==> config.mk <==
export PLATFORM = ihp-sg13g2
export DESIGN_NAME = psum_accumulator
export DESIGN_NICKNAME = d
export VERILOG_FILES = /design/src/rtl/psum_pkg.sv /design/src/rtl/psum_requant.sv /design/src/rtl/psum_accumulator.sv
export SDC_FILE = /design/constraint.sdc
export NUM_CORES = 1
export LEC_CHECK = 0
export BUFFER_PORTS_ARGS = -buffer_cell sg13g2_buf_2
export CAP_MARGIN = 25
export CELL_PAD_IN_SITES_DETAIL_PLACEMENT = 0
export CELL_PAD_IN_SITES_GLOBAL_PLACEMENT = 2
export CORE_MARGIN = 25
export CORE_UTILIZATION = 23
export CTS_CLUSTER_DIAMETER = 120
export CTS_CLUSTER_SIZE = 4
export DETAILED_ROUTE_END_ITERATION = 10
export GPL_ROUTABILITY_DRIVEN = 0
export HOLD_SLACK_MARGIN = 0.08
export PLACE_DENSITY = 0.54
export SYNTH_ARGS = -nofsm -noshare
export SYNTH_HDL_FRONTEND = slang
export SYNTH_HIERARCHICAL = 1
export SYNTH_SLANG_ARGS = --single-unit
==> constraint.sdc <==
create_clock -name i_clk -period 3.2 [get_ports i_clk]
set_input_delay 0.16 -clock i_clk [delete_from_list [all_inputs] [get_ports i_clk]]
set_output_delay 0.16 -clock i_clk [all_outputs]
set_load 0.03 [all_outputs]
==> src/rtl/psum_pkg.sv <==
// ---------------------------------------------------------------------------
// psum_pkg
//   Shared constants and helper functions for the partial-sum accumulator.
//   - cnt_width    : width of the beat counter for a group of K beats
//   - round_offset : half-LSB rounding constant for a right shift of SHIFT
//   - sat_max/min  : signed clip bounds of an OW-bit result
//   - aw_legal     : accumulator width check (AW >= BW2 + clog2(K))
// ---------------------------------------------------------------------------
package psum_pkg;

    function automatic int cnt_width(input int k);
        return (k < 1) ? 1 : $clog2(k + 1);
    endfunction

    function automatic longint round_offset(input int shift);
        return (shift > 0) ? (longint'(1) << (shift - 1)) : longint'(0);
    endfunction

    function automatic longint sat_max(input int ow);
        return (longint'(1) << (ow - 1)) - longint'(1);
    endfunction

    function automatic longint sat_min(input int ow);
        return -(longint'(1) << (ow - 1));
    endfunction

    function automatic bit aw_legal(input int aw, input int bw2, input int k);
        return (k >= 1) && (aw >= bw2 + $clog2(k));
    endfunction

endpackage

==> src/rtl/psum_requant.sv <==
// ---------------------------------------------------------------------------
// psum_requant
//   Combinational requantiser: round half up, arithmetic right shift,
//   optional ReLU, then signed saturation to OW bits.
//   Optional feature macro: PSUM_ACC_RELU_EN (negative shifted values are
//   forced to zero before the clip; this clamp never raises sat).
//
//   Ports:
//     sum  [AW]  signed group sum
//     data [OW]  signed requantised result
//     sat        result was clipped to the OW-bit range
// ---------------------------------------------------------------------------
module psum_requant
    import psum_pkg::*;
#(
    parameter int AW    = 24,
    parameter int SHIFT = 4,
    parameter int OW    = 8
) (
    input  logic [AW-1:0] sum,
    output logic [OW-1:0] data,
    output logic          sat
);

    // One guard bit so adding the rounding offset can never wrap.
    localparam int EW = AW + 1;

    localparam logic signed [EW-1:0] RND_V = EW'(round_offset(SHIFT));
    localparam logic signed [EW-1:0] MAX_V = EW'(sat_max(OW));
    localparam logic signed [EW-1:0] MIN_V = EW'(sat_min(OW));

    logic signed [EW-1:0] sum_ext;
    logic signed [EW-1:0] rnd_sum;
    logic signed [EW-1:0] shifted;
    logic signed [EW-1:0] clamp_in;

    always_comb begin
        sum_ext = signed'({sum[AW-1], sum});
        rnd_sum = sum_ext + RND_V;
        shifted = rnd_sum >>> SHIFT;
`ifdef PSUM_ACC_RELU_EN
        clamp_in = shifted[EW-1] ? '0 : shifted;
`else
        clamp_in = shifted;
`endif
        data = clamp_in[OW-1:0];
        sat  = 1'b0;
        if (clamp_in > MAX_V) begin
            data = MAX_V[OW-1:0];
            sat  = 1'b1;
        end else if (clamp_in < MIN_V) begin
            data = MIN_V[OW-1:0];
            sat  = 1'b1;
        end
    end

endmodule

==> src/rtl/psum_accumulator.sv <==
// ---------------------------------------------------------------------------
// psum_accumulator
//   Accumulates K consecutive signed partial sums per output pixel from a
//   valid/ready stream, requantises the group sum (round, shift, clip) and
//   holds the result in an output register so the next group can keep
//   accumulating while the previous result waits for the sink.
//   Optional feature macro: PSUM_ACC_RELU_EN (ReLU before the clip).
//
//   Ports:
//     i_clk    clock, rising edge
//     i_rst    synchronous active-high reset
//     i_valid  i_psum valid
//     o_ready  block accepts i_psum this cycle
//     i_psum   signed partial sum [BW2]
//     o_valid  o_data valid
//     i_ready  downstream accepts o_data
//     o_data   signed requantised result [OW]
//     o_sat    o_data was clipped (qualified by o_valid)
//     o_cnt    beats accepted in the current group (debug)
// ---------------------------------------------------------------------------
module psum_accumulator
    import psum_pkg::*;
#(
    parameter int BW2   = 17,
    parameter int AW    = 24,
    parameter int K     = 4,
    parameter int SHIFT = 4,
    parameter int OW    = 8
) (
    input  logic                    i_clk,
    input  logic                    i_rst,
    input  logic                    i_valid,
    output logic                    o_ready,
    input  logic [BW2-1:0]          i_psum,
    output logic                    o_valid,
    input  logic                    i_ready,
    output logic [OW-1:0]           o_data,
    output logic                    o_sat,
    output logic [cnt_width(K)-1:0] o_cnt
);

    localparam int CW = cnt_width(K);
    localparam logic [CW-1:0] LAST_CNT = CW'(K - 1);

    generate
        if (!aw_legal(AW, BW2, K)) begin : g_bad_aw
            $error("psum_accumulator: AW must be >= BW2 + clog2(K) and K >= 1");
        end
    endgenerate

    logic [AW-1:0] acc_reg,   acc_next;
    logic [CW-1:0] cnt_reg,   cnt_next;
    logic          valid_reg, valid_next;
    logic [OW-1:0] data_reg,  data_next;
    logic          sat_reg,   sat_next;

    logic [AW-1:0] psum_ext;
    logic [AW-1:0] sum;
    logic [OW-1:0] q_data;
    logic          q_sat;
    logic          is_final;
    logic          accept;
    logic          transfer;

    // Sign extension of the incoming partial sum.
    assign psum_ext[BW2-1:0] = i_psum;
    genvar gi;
    generate
        for (gi = BW2; gi < AW; gi++) begin : g_sext
            assign psum_ext[gi] = i_psum[BW2-1];
        end
    endgenerate

    assign sum      = acc_reg + psum_ext;
    assign is_final = (cnt_reg == LAST_CNT);
    // Only the final beat can stall: it needs the output register, which is
    // busy when it holds a result that is not leaving this cycle.
    assign o_ready  = !(is_final && valid_reg && !i_ready);
    assign accept   = i_valid && o_ready;
    assign transfer = valid_reg && i_ready;

    psum_requant #(
        .AW    (AW),
        .SHIFT (SHIFT),
        .OW    (OW)
    ) u_requant (
        .sum  (sum),
        .data (q_data),
        .sat  (q_sat)
    );

    always_comb begin
        acc_next   = acc_reg;
        cnt_next   = cnt_reg;
        valid_next = valid_reg;
        data_next  = data_reg;
        sat_next   = sat_reg;
        if (accept) begin
            if (is_final) begin
                acc_next = '0;
                cnt_next = '0;
            end else begin
                acc_next = sum;
                cnt_next = cnt_reg + CW'(1);
            end
        end
        // A final beat reloads the output register even while the old result
        // is draining, so o_valid stays high across back-to-back results.
        if (accept && is_final) begin
            valid_next = 1'b1;
            data_next  = q_data;
            sat_next   = q_sat;
        end else if (transfer) begin
            valid_next = 1'b0;
        end
    end

    always_ff @(posedge i_clk) begin
        if (i_rst) begin
            acc_reg   <= '0;
            cnt_reg   <= '0;
            valid_reg <= 1'b0;
            data_reg  <= '0;
            sat_reg   <= 1'b0;
        end else begin
            acc_reg   <= acc_next;
            cnt_reg   <= cnt_next;
            valid_reg <= valid_next;
            data_reg  <= data_next;
            sat_reg   <= sat_next;
        end
    end

    assign o_valid = valid_reg;
    assign o_data  = data_reg;
    assign o_sat   = sat_reg;
    assign o_cnt   = cnt_reg;

endmodule
==> results of run 1 <==
==> routing by layer <==
metal,wire [µm],global-route usage,vias to the layer above
Metal5,0,0,-
Metal3,5920,0.0740,20
Metal2,6120,0.0936,1246
Metal4,122,0,0
Metal1,-,-,1530
==> critical path: cells and delay by family, from the launching register on <==
| kind | cells | cell delay [ns] |
|---|---|---|
| AO/OA/AOI/OAI | 6 | 0.80 |
| XOR/XNOR | 2 | 0.29 |
| flip-flops | 1 | 0.25 |
| multiplexers | 1 | 0.24 |
| AND/OR/NAND/NOR | 7 | 1.21 |
==> how the worst max path moves through the flow <==
| stage | start | slack (ns) | end |
|---|---|---|---|
| floorplan | acc_reg[10] | 0.86 | o_data[5] |
| global placement | i_psum[0] | 0.08 | o_data[2] |
| detailed placement | i_psum[1] | 0.12 | o_data[2] |
| CTS | acc_reg[0] | 0.14 | o_data[2] |
| global route | acc_reg[0] | -0.02 | o_data[2] |
| finish | acc_reg[10] | 0.30 | o_data[2] |
==> report_power, final <==
group          total, W  switching, W  internal, W
Sequential     0.000745     0.0000426     0.000703
Combinational  0.000492      0.000284     0.000207
Clock          0.000350      0.000140     0.000209
Total           0.00159      0.000467      0.00112
==> Yosys cell counts, types with 7 or more instances <==
master | instances | area [µm²]
a21o_1 | 17 | 216
a21oi_1 | 30 | 272
a221oi_1 | 7 | 102
a22oi_1 | 28 | 304
and2_1 | 12 | 109
buf_1 | 11 | 79.8
dfrbpq_1 | 37 | 1810
inv_1 | 18 | 98.0
nand2_1 | 46 | 334
nand2b_1 | 12 | 109
nand3_1 | 10 | 90.7
nor2_1 | 42 | 305
nor3_1 | 20 | 181
o21ai_1 | 20 | 181
xnor2_1 | 32 | 464
xor2_1 | 16 | 232
==> cells in the final DEF (no fill, tap or decap), types with 2 or more instances in the layout <==
| cell | instances |
|---|---|
| and3_1 | 3 |
| a22oi_1 | 28 |
| nor2_1 | 42 |
| nand2b_1 | 12 |
| nor2b_1 | 3 |
| a21oi_1 | 30 |
| dfrbpq_1 | 37 |
| tiehi | 37 |
| a221oi_1 | 7 |
| nand4_1 | 3 |
| or3_1 | 4 |
| o21ai_1 | 20 |
| buf_8 | 9 |
| nor3_1 | 20 |
| or2_1 | 3 |
| inv_1 | 21 |
| xor2_1 | 16 |
| and2_1 | 12 |
| buf_2 | 35 |
| nand2_1 | 46 |
| nand3b_1 | 2 |
| nor4_2 | 2 |
| xnor2_1 | 32 |
| nand3_1 | 10 |
| buf_1 | 17 |
| a21o_1 | 17 |
==> layout make-up <==
| class | instances | area share |
|---|---|---|
| Inverter | 18 | 0.0160 |
| Tie cell | 37 | 0.0438 |
| Clock inverter | 3 | 0.00266 |
| Clock buffer | 9 | 0.0346 |
| Multi-Input combinational cell | 321 | 0.535 |
| Sequential cell | 37 | 0.296 |
| Timing Repair Buffer | 52 | 0.0719 |
==> cell families after synthesis <==
logic type / synth area share
compound gates: 0.203
xor+xnor: 0.132
buf+inv: 0.0363
flops: 0.342
mux: 0.00720
other cells: 0.00137
simple gates: 0.278
==> through the flow <==
step           setup WS [ns]  power (W)
6_report               0.298    0.00159
5_1_grt              -0.0161    0.00170
4_1_cts                0.135    0.00161
3_5_place_dp           0.120    0.00125
3_3_place_gp          0.0812    0.00125
2_1_floorplan          0.857    0.00113
==> impl_metrics.ini, run 1 <==
[setup_path]
endpoint_kind = flop
worstPathCellList = xnor2_1 > nor3_1 > nand3b_1 > nor3_1 > a21o_1 > o21ai_1 > a22oi_1 > mux2_2 > xnor2_1 > nor4_1 > nand2_1 > nor4_2 > a21o_1 > a21oi_1 > nand2_1 > a21oi_1
crit_arrival_ns = 2.96
reg2reg_slack_ns = 0.30
crit_slowest_cell = nor4_1
path_class = flop to flop
ff2ff_path_depth = 16
path_max_fanout = 6
worstSetupStartpointType = flop
max_stage_delay_ns = 0.26
reg2reg_to = o_data[2]
r2r-start = acc_reg[10]
critPathRequiredTime_ns = 3.25

[logic_synthesis]
synthFlopType = dfrbpq_1
synth_cell_types = 34
ys_ff_latch = 37
ys_warn_count = 4
synthCells = 389
syn-cell-area_um2 = 5290
synth_seq_area_share = 0.342
postSynthAreaPerCell_um2 = 13.6

[sta]
period_share = 0.907
max_freq_ghz = 0.345
worstMarginPinSlew_ns = 0.293
fin_hold_ws_ns = 0.190
final_max_slew_viol_count = 0
fin_setup_tns_ns = 0
finalSetupViolCount = 0
hold_violations = 0
drv_fanout = 0
relSlewSlack = 0.883
fin_crit_ns = 2.90
clock_skew_ns = 0.00455

[global_route]
antenna_found_initial = 0
grt_pass1_wl_um = 19200
grt_max_degree = 9
grt.overflow.total = 0
track_usage = 0.0415
grt_pass1_vias = 2934

[cts]
cts.path.max_buffers = 2
holdBufCountCts = 0
htreeDepth = 3
path_clk_slew_ns = 0.03
post_cts_resize_count = 0
tritoncts = done
cts_setup_buffers = 0
clk_latency_ns = 0.18
root_buffer = buf_8
cts_buffers = 9
numClockSinks = 37

[hold_path]
holdPathStages = 2
worstHoldPathType = input port to flop
min_from = i_rst
hold_end = o_data[0]

[floorplanning]
die_area_um2 = 40700
ios = 35
initial_core_util = 0.238
coreArea_um2 = 22300
rows = 39
die_x_um = 202
die_h_um = 202
taps = 0

[routing]
via_per_inst = 5.86
avgRoutedWirePerCell_um = 25.5
drc = 0
dr.pass1.iters = 4
first_iter_violations = 112
vias = 2796
routed_wl_um = 12200
postRouteAntennaNets = 0

[place]
dpl.cell_count = 461
hpwl_um = 9790
place.port_buffers = 34
dpl_cell_area_um2 = 5870

[run_status]
status = finished clean

[cells_and_area]
syn_to_final_growth_pct = 15.8
insertedDiodeCount = 0
drive_above_1_share = 0.107
layout.nets = 497
multiInputGateArea_um2 = 3280
largest_register_ffs = 24
final_area_um2 = 6130
fin_util = 0.275
seq_area_um2 = 1810
instances_no_fill = 477
num-fill-cells = 1589

[job]
max-cap-violations = 0

[power]
p_leak_nw = 1020
power_density_nw_per_um2 = 259
irDropWorstVdd_uv = 2590
(Power assumes the default switching activity.)
==> inputs of run 2 (changes only) <==
Settings changed: PLACE_DENSITY 0.54 to 0.6, REMOVE_ABC_BUFFERS set to 1.
==> run 2 against run 1 <==
Compared with the run above:
- setup slack improved by 0.081 ns
- clock power fell by 1%
- die area did not move
- final cell count fell by 0.42%
- sequential share of layout area fell by 0.079 points
- global-route usage fell by 0.20 points
- count of clock-buffer cells in the layout did not move
- flip-flop and latch count did not move
- combinational power rose by 1%
- routed wire length fell by 4.5%
- utilization rose by 0.073 points
- sequential power barely moved
==> impl_metrics.ini, run 2 (same netlist as run 1, synthesis figures left out) <==
[run_status]
status = finished clean

[cts]
cts.path.max_buffers = 2
cts_buffers = 9
holdBufCountCts = 0
cts_setup_buffers = 0
htreeDepth = 3
post_cts_resize_count = 0
tritoncts = done
root_buffer = buf_8
numClockSinks = 37
clk_latency_ns = 0.18
path_clk_slew_ns = 0.03

[floorplanning]
rows = 39
initial_core_util = 0.238
coreArea_um2 = 22300
die_x_um = 202
die_h_um = 202
ios = 35
taps = 0
die_area_um2 = 40700

[place]
dpl_worst_slack_ns = 0.157
place.port_buffers = 34
dpl_cell_area_um2 = 5860
hpwl_um = 9380

[sta]
fin_hold_ws_ns = 0.186
finalWorstSetupSlack_ns = 0.379
fin_crit_ns = 2.82
hold_violations = 0
period_share = 0.882
finalSetupViolCount = 0
drv_fanout = 0
final_max_slew_viol_count = 0
clock_skew_ns = 0.00276
worstMarginPinSlew_ns = 0.347
max_freq_ghz = 0.354
rsz0062_at_grt = no
fin_setup_tns_ns = 0
relSlewSlack = 0.861

[setup_path]
path_buf_inv = 1
path_class = flop to flop
critPathRequiredTime_ns = 3.25
worstPathCellList = a22oi_1 > o21ai_1 > a21oi_1 > a22oi_1 > a21oi_1 > a21o_1 > a22oi_1 > buf_8 > mux2_2 > xnor2_1 > nand4_1 > nor3_2 > o21ai_1 > and2_1 > o21ai_1 > nand2_1 > a21oi_1
path_max_fanout = 7
crit_slowest_cell = o21ai_1
endpoint_kind = flop
reg2reg_to = o_data[5]
ff2ff_path_depth = 17
r2r-start = acc_reg[0]
worstSetupStartpointType = flop
reg2reg_slack_ns = 0.38
crit_arrival_ns = 2.87
max_stage_delay_ns = 0.23
cp_top_family = compound AO/OA/AOI/OAI gates

[hold_path]
hold_end = o_valid
holdPathStages = 2
min_from = i_rst
worstHoldPathType = input port to flop

[power]
power_density_nw_per_um2 = 258
irDropWorstVdd_uv = 1460
total_power_w = 0.00159
p_leak_nw = 1020

[routing]
postRouteAntennaNets = 0
vias = 2830
routed_wl_um = 11600
first_iter_violations = 140
drc = 0
dr.pass1.iters = 6
via_per_inst = 5.96
avgRoutedWirePerCell_um = 24.4

[cells_and_area]
syn_to_final_growth_pct = 16.1
drive_above_1_share = 0.109
final_cell_mix = 46 x nand2_1, 42 x nor2_1, 37 x dfrbpq_1, 37 x tiehi, 34 x buf_2
layout_commonest_cell = nand2_1
layout.nets = 495
largest_register_ffs = 24
final_area_um2 = 6150
insertedDiodeCount = 0

[global_route]
grt_pass1_vias = 2963
grt_max_degree = 9
antenna_found_initial = 0
grt.overflow.total = 0
grt_pass1_wl_um = 18800
track_usage = 0.0395

[job]
max-cap-violations = 0
[run 2: changes by cell type in the layout (fill, tap and decap cells not counted), sizes merged]
cell  before  now
buf       61   59
[run 2: area by class of cell]
| type | count | area [µm²] |
|---|---|---|
| clock buffers | 9 | 212 |
| clock inverters | 3 | 16.3 |
| fillers | 1583 | 16100 |
| inverters | 18 | 98.0 |
| multi-input cells | 321 | 3280 |
| flip-flops and latches | 37 | 1810 |
| tie cells | 37 | 269 |
| repair buffers | 50 | 457 |
[run 2: stage by stage]
| step | std cells | util |
|---|---|---|
| floorplan | 413 | - |
| global placement | 459 | 0.263 |
| detailed placement | 459 | 0.263 |
| CTS | 471 | 0.273 |
| global route | 475 | 0.276 |
| finish | 475 | 0.276 |
[run 2: routing by layer]
| layer | track usage | up-vias | routed length [µm] |
|---|---|---|---|
| Metal5 | 0 | - | 0 |
| Metal4 | 0 | 0 | 163 |
| Metal3 | 0.0658 | 32 | 5290 |
| Metal2 | 0.0952 | 1278 | 6150 |
| Metal1 | - | 1520 | - |
[run 2: how the worst max path moves through the flow]
stage,from,endpoint,depth (start not counted)
6_report,acc_reg[0],o_data[5],17
5_1_grt,acc_reg[0],o_data[5],16
4_1_cts,acc_reg[0],o_data[1],16
3_5_place_dp,i_psum[0],o_data[1],17
3_3_place_gp,i_psum[0],o_data[1],17
2_1_floorplan,acc_reg[10],o_data[5],16
[run 2: power by group]
part	total [W]	internal [W]	switching, W
clock	0.000346	0.000209	0.000136
sequential	0.000745	0.000703	0.0000422
combinational	0.000497	0.000208	0.000289
total	0.00159	0.00112	0.000467
==> inputs of run 3 (changes only) <==
Settings changed: CELL_PAD_IN_SITES_DETAIL_PLACEMENT 0 to 1, CELL_PAD_IN_SITES_GLOBAL_PLACEMENT 2 to 1, PLACE_DENSITY 0.6 to 0.52, RECOVER_POWER set to 25.
==> run 3 against run 2 <==
Compared with the run above:
- cell area decreased by 0.56%
- global-route usage increased by 0.17 points
- utilization decreased by 0.15 points
- flip-flop and latch count unchanged
- critical path type unchanged
- non-clock buffer count increased by 1
- clock power increased by 1%
- highest routed layer unchanged
- die area unchanged
- sequential power about the same
==> impl_metrics.ini, run 3 (same netlist as run 1, synthesis figures left out) <==
[run_status]
status = finished clean

[global_route]
grt_max_degree = 9
antenna_found_initial = 0
track_usage = 0.0412
grt_pass1_wl_um = 19600
grt.overflow.total = 0
grt_pass1_vias = 3040

[setup_path]
path_class = flop to flop
worstSetupStartpointType = flop
path_max_fanout = 5
critPathRequiredTime_ns = 3.25
crit_arrival_ns = 2.88
cp_top_family = compound AO/OA/AOI/OAI gates
crit_slowest_cell = nor3_2
worstPathCellList = a22oi_1 > o21ai_1 > a21oi_1 > a22oi_1 > a21oi_1 > a21o_1 > a22oi_1 > buf_2 > buf_2 > xor2_1 > nand4_1 > nor3_2 > o21ai_1 > and2_1 > o21ai_1 > nand2_1 > a21oi_1
max_stage_delay_ns = 0.23
path_buf_inv = 2
endpoint_kind = flop

[routing]
postRouteAntennaNets = 0
metal3_wirelength_um = 5370
vias = 2818
drc = 0
dr.pass1.iters = 4
first_iter_violations = 129
metal4_length_um = 59
via_per_inst = 5.92
routed_wl_um = 12200
wl_metal2_um = 6780
avgRoutedWirePerCell_um = 25.7

[cells_and_area]
largest_register_ffs = 24
layout.nets = 496
insertedDiodeCount = 0
layout_commonest_cell = nand2_1
instances_no_fill = 476
final_cell_mix = 46 x nand2_1, 42 x nor2_1, 37 x dfrbpq_1, 37 x tiehi, 32 x xnor2_1
final_area_um2 = 6110
syn_to_final_growth_pct = 15.5
drive_above_1_share = 0.0882

[power]
irDropWorstVdd_uv = 3490
p_leak_nw = 984
total_power_w = 0.00160
power_density_nw_per_um2 = 262

[place]
hpwl_um = 9740
place.port_buffers = 34
dpl_cell_area_um2 = 5860
dpl.cell_count = 459

[sta]
hold_violations = 0
period_share = 0.886
fin_crit_ns = 2.83
drv_fanout = 0
final_max_slew_viol_count = 0
fin_hold_ws_ns = 0.175
worstMarginPinSlew_ns = 0.388
relSlewSlack = 0.845
max_freq_ghz = 0.353
clock_skew_ns = 0.00388
finalSetupViolCount = 0

[floorplanning]
taps = 0
rows = 39
die_h_um = 202
initial_core_util = 0.238
die_x_um = 202
die_area_um2 = 40700
ios = 35
coreArea_um2 = 22300

[cts]
cts_buffers = 9
root_buffer = buf_8
numClockSinks = 37
clk_latency_ns = 0.18
htreeDepth = 3
post_cts_resize_count = 0
path_clk_slew_ns = 0.03
tritoncts = done
cts.path.max_buffers = 2

[hold_path]
worstHoldPathType = input port to flop

[job]
max-cap-violations = 0
## run 3: cell types whose count changed in the layout (fill, tap and decap cells not counted)
| cell | change |
|---|---|
| buf_1 | +11 |
| buf_2 | -9 |
| buf_4 | +1 |
| buf_8 | -2 |
## run 3: path summary, 6_finish.rpt
kind / start / to / slack [ns] / cells past startpoint
setup / recovery: acc_reg[0] / o_data[5] / 0.37 / 17
hold / removal: i_rst / o_data[2] / 0.17 / 2
setup reg to reg: acc_reg[0] / o_data[5] / 0.37 / 17
hold reg to reg: o_data[4] / o_data[4] / 0.29 / 2
## run 3: layout make-up
class                           instances  area [µm²]
Fill cell                            1711       16200
Multi-Input combinational cell        321        3280
Sequential cell                        37        1810
Timing Repair Buffer                   51         423
Tie cell                               37         269
Clock buffer                            9         212
Inverter                               18        98.0
Clock inverter                          3        16.3
## run 3: metrics by stage
step	TNS (ns)	setup WS (ns)	utilization
after CTS	0	0.151	0.273
final	0	0.365	0.274
after floorplan	0	0.770	-
after detailed placement	0	0.161	0.263
after global routing	-0.0327	-0.0140	0.274
after global placement	0	0.151	0.263
## run 3: where the power goes
group / internal, W / total, W / switching, W
clock: 0.000209 / 0.000350 / 0.000140
sequential: 0.000703 / 0.000745 / 0.0000425
combinational: 0.000210 / 0.000505 / 0.000295
## run 3: timing repair
item,in CTS,in global routing
hold buffers,0,0
setup buffers,0,5
endpoints found under the setup margin,0,8
## run 3: per-layer routing
metal	part of all wire	vias up	track usage
Metal5	0	-	0
Metal4	0.0048	0	0
Metal3	0.44	18	0.0667
Metal2	0.56	1276	0.102
Metal1	-	1524	-
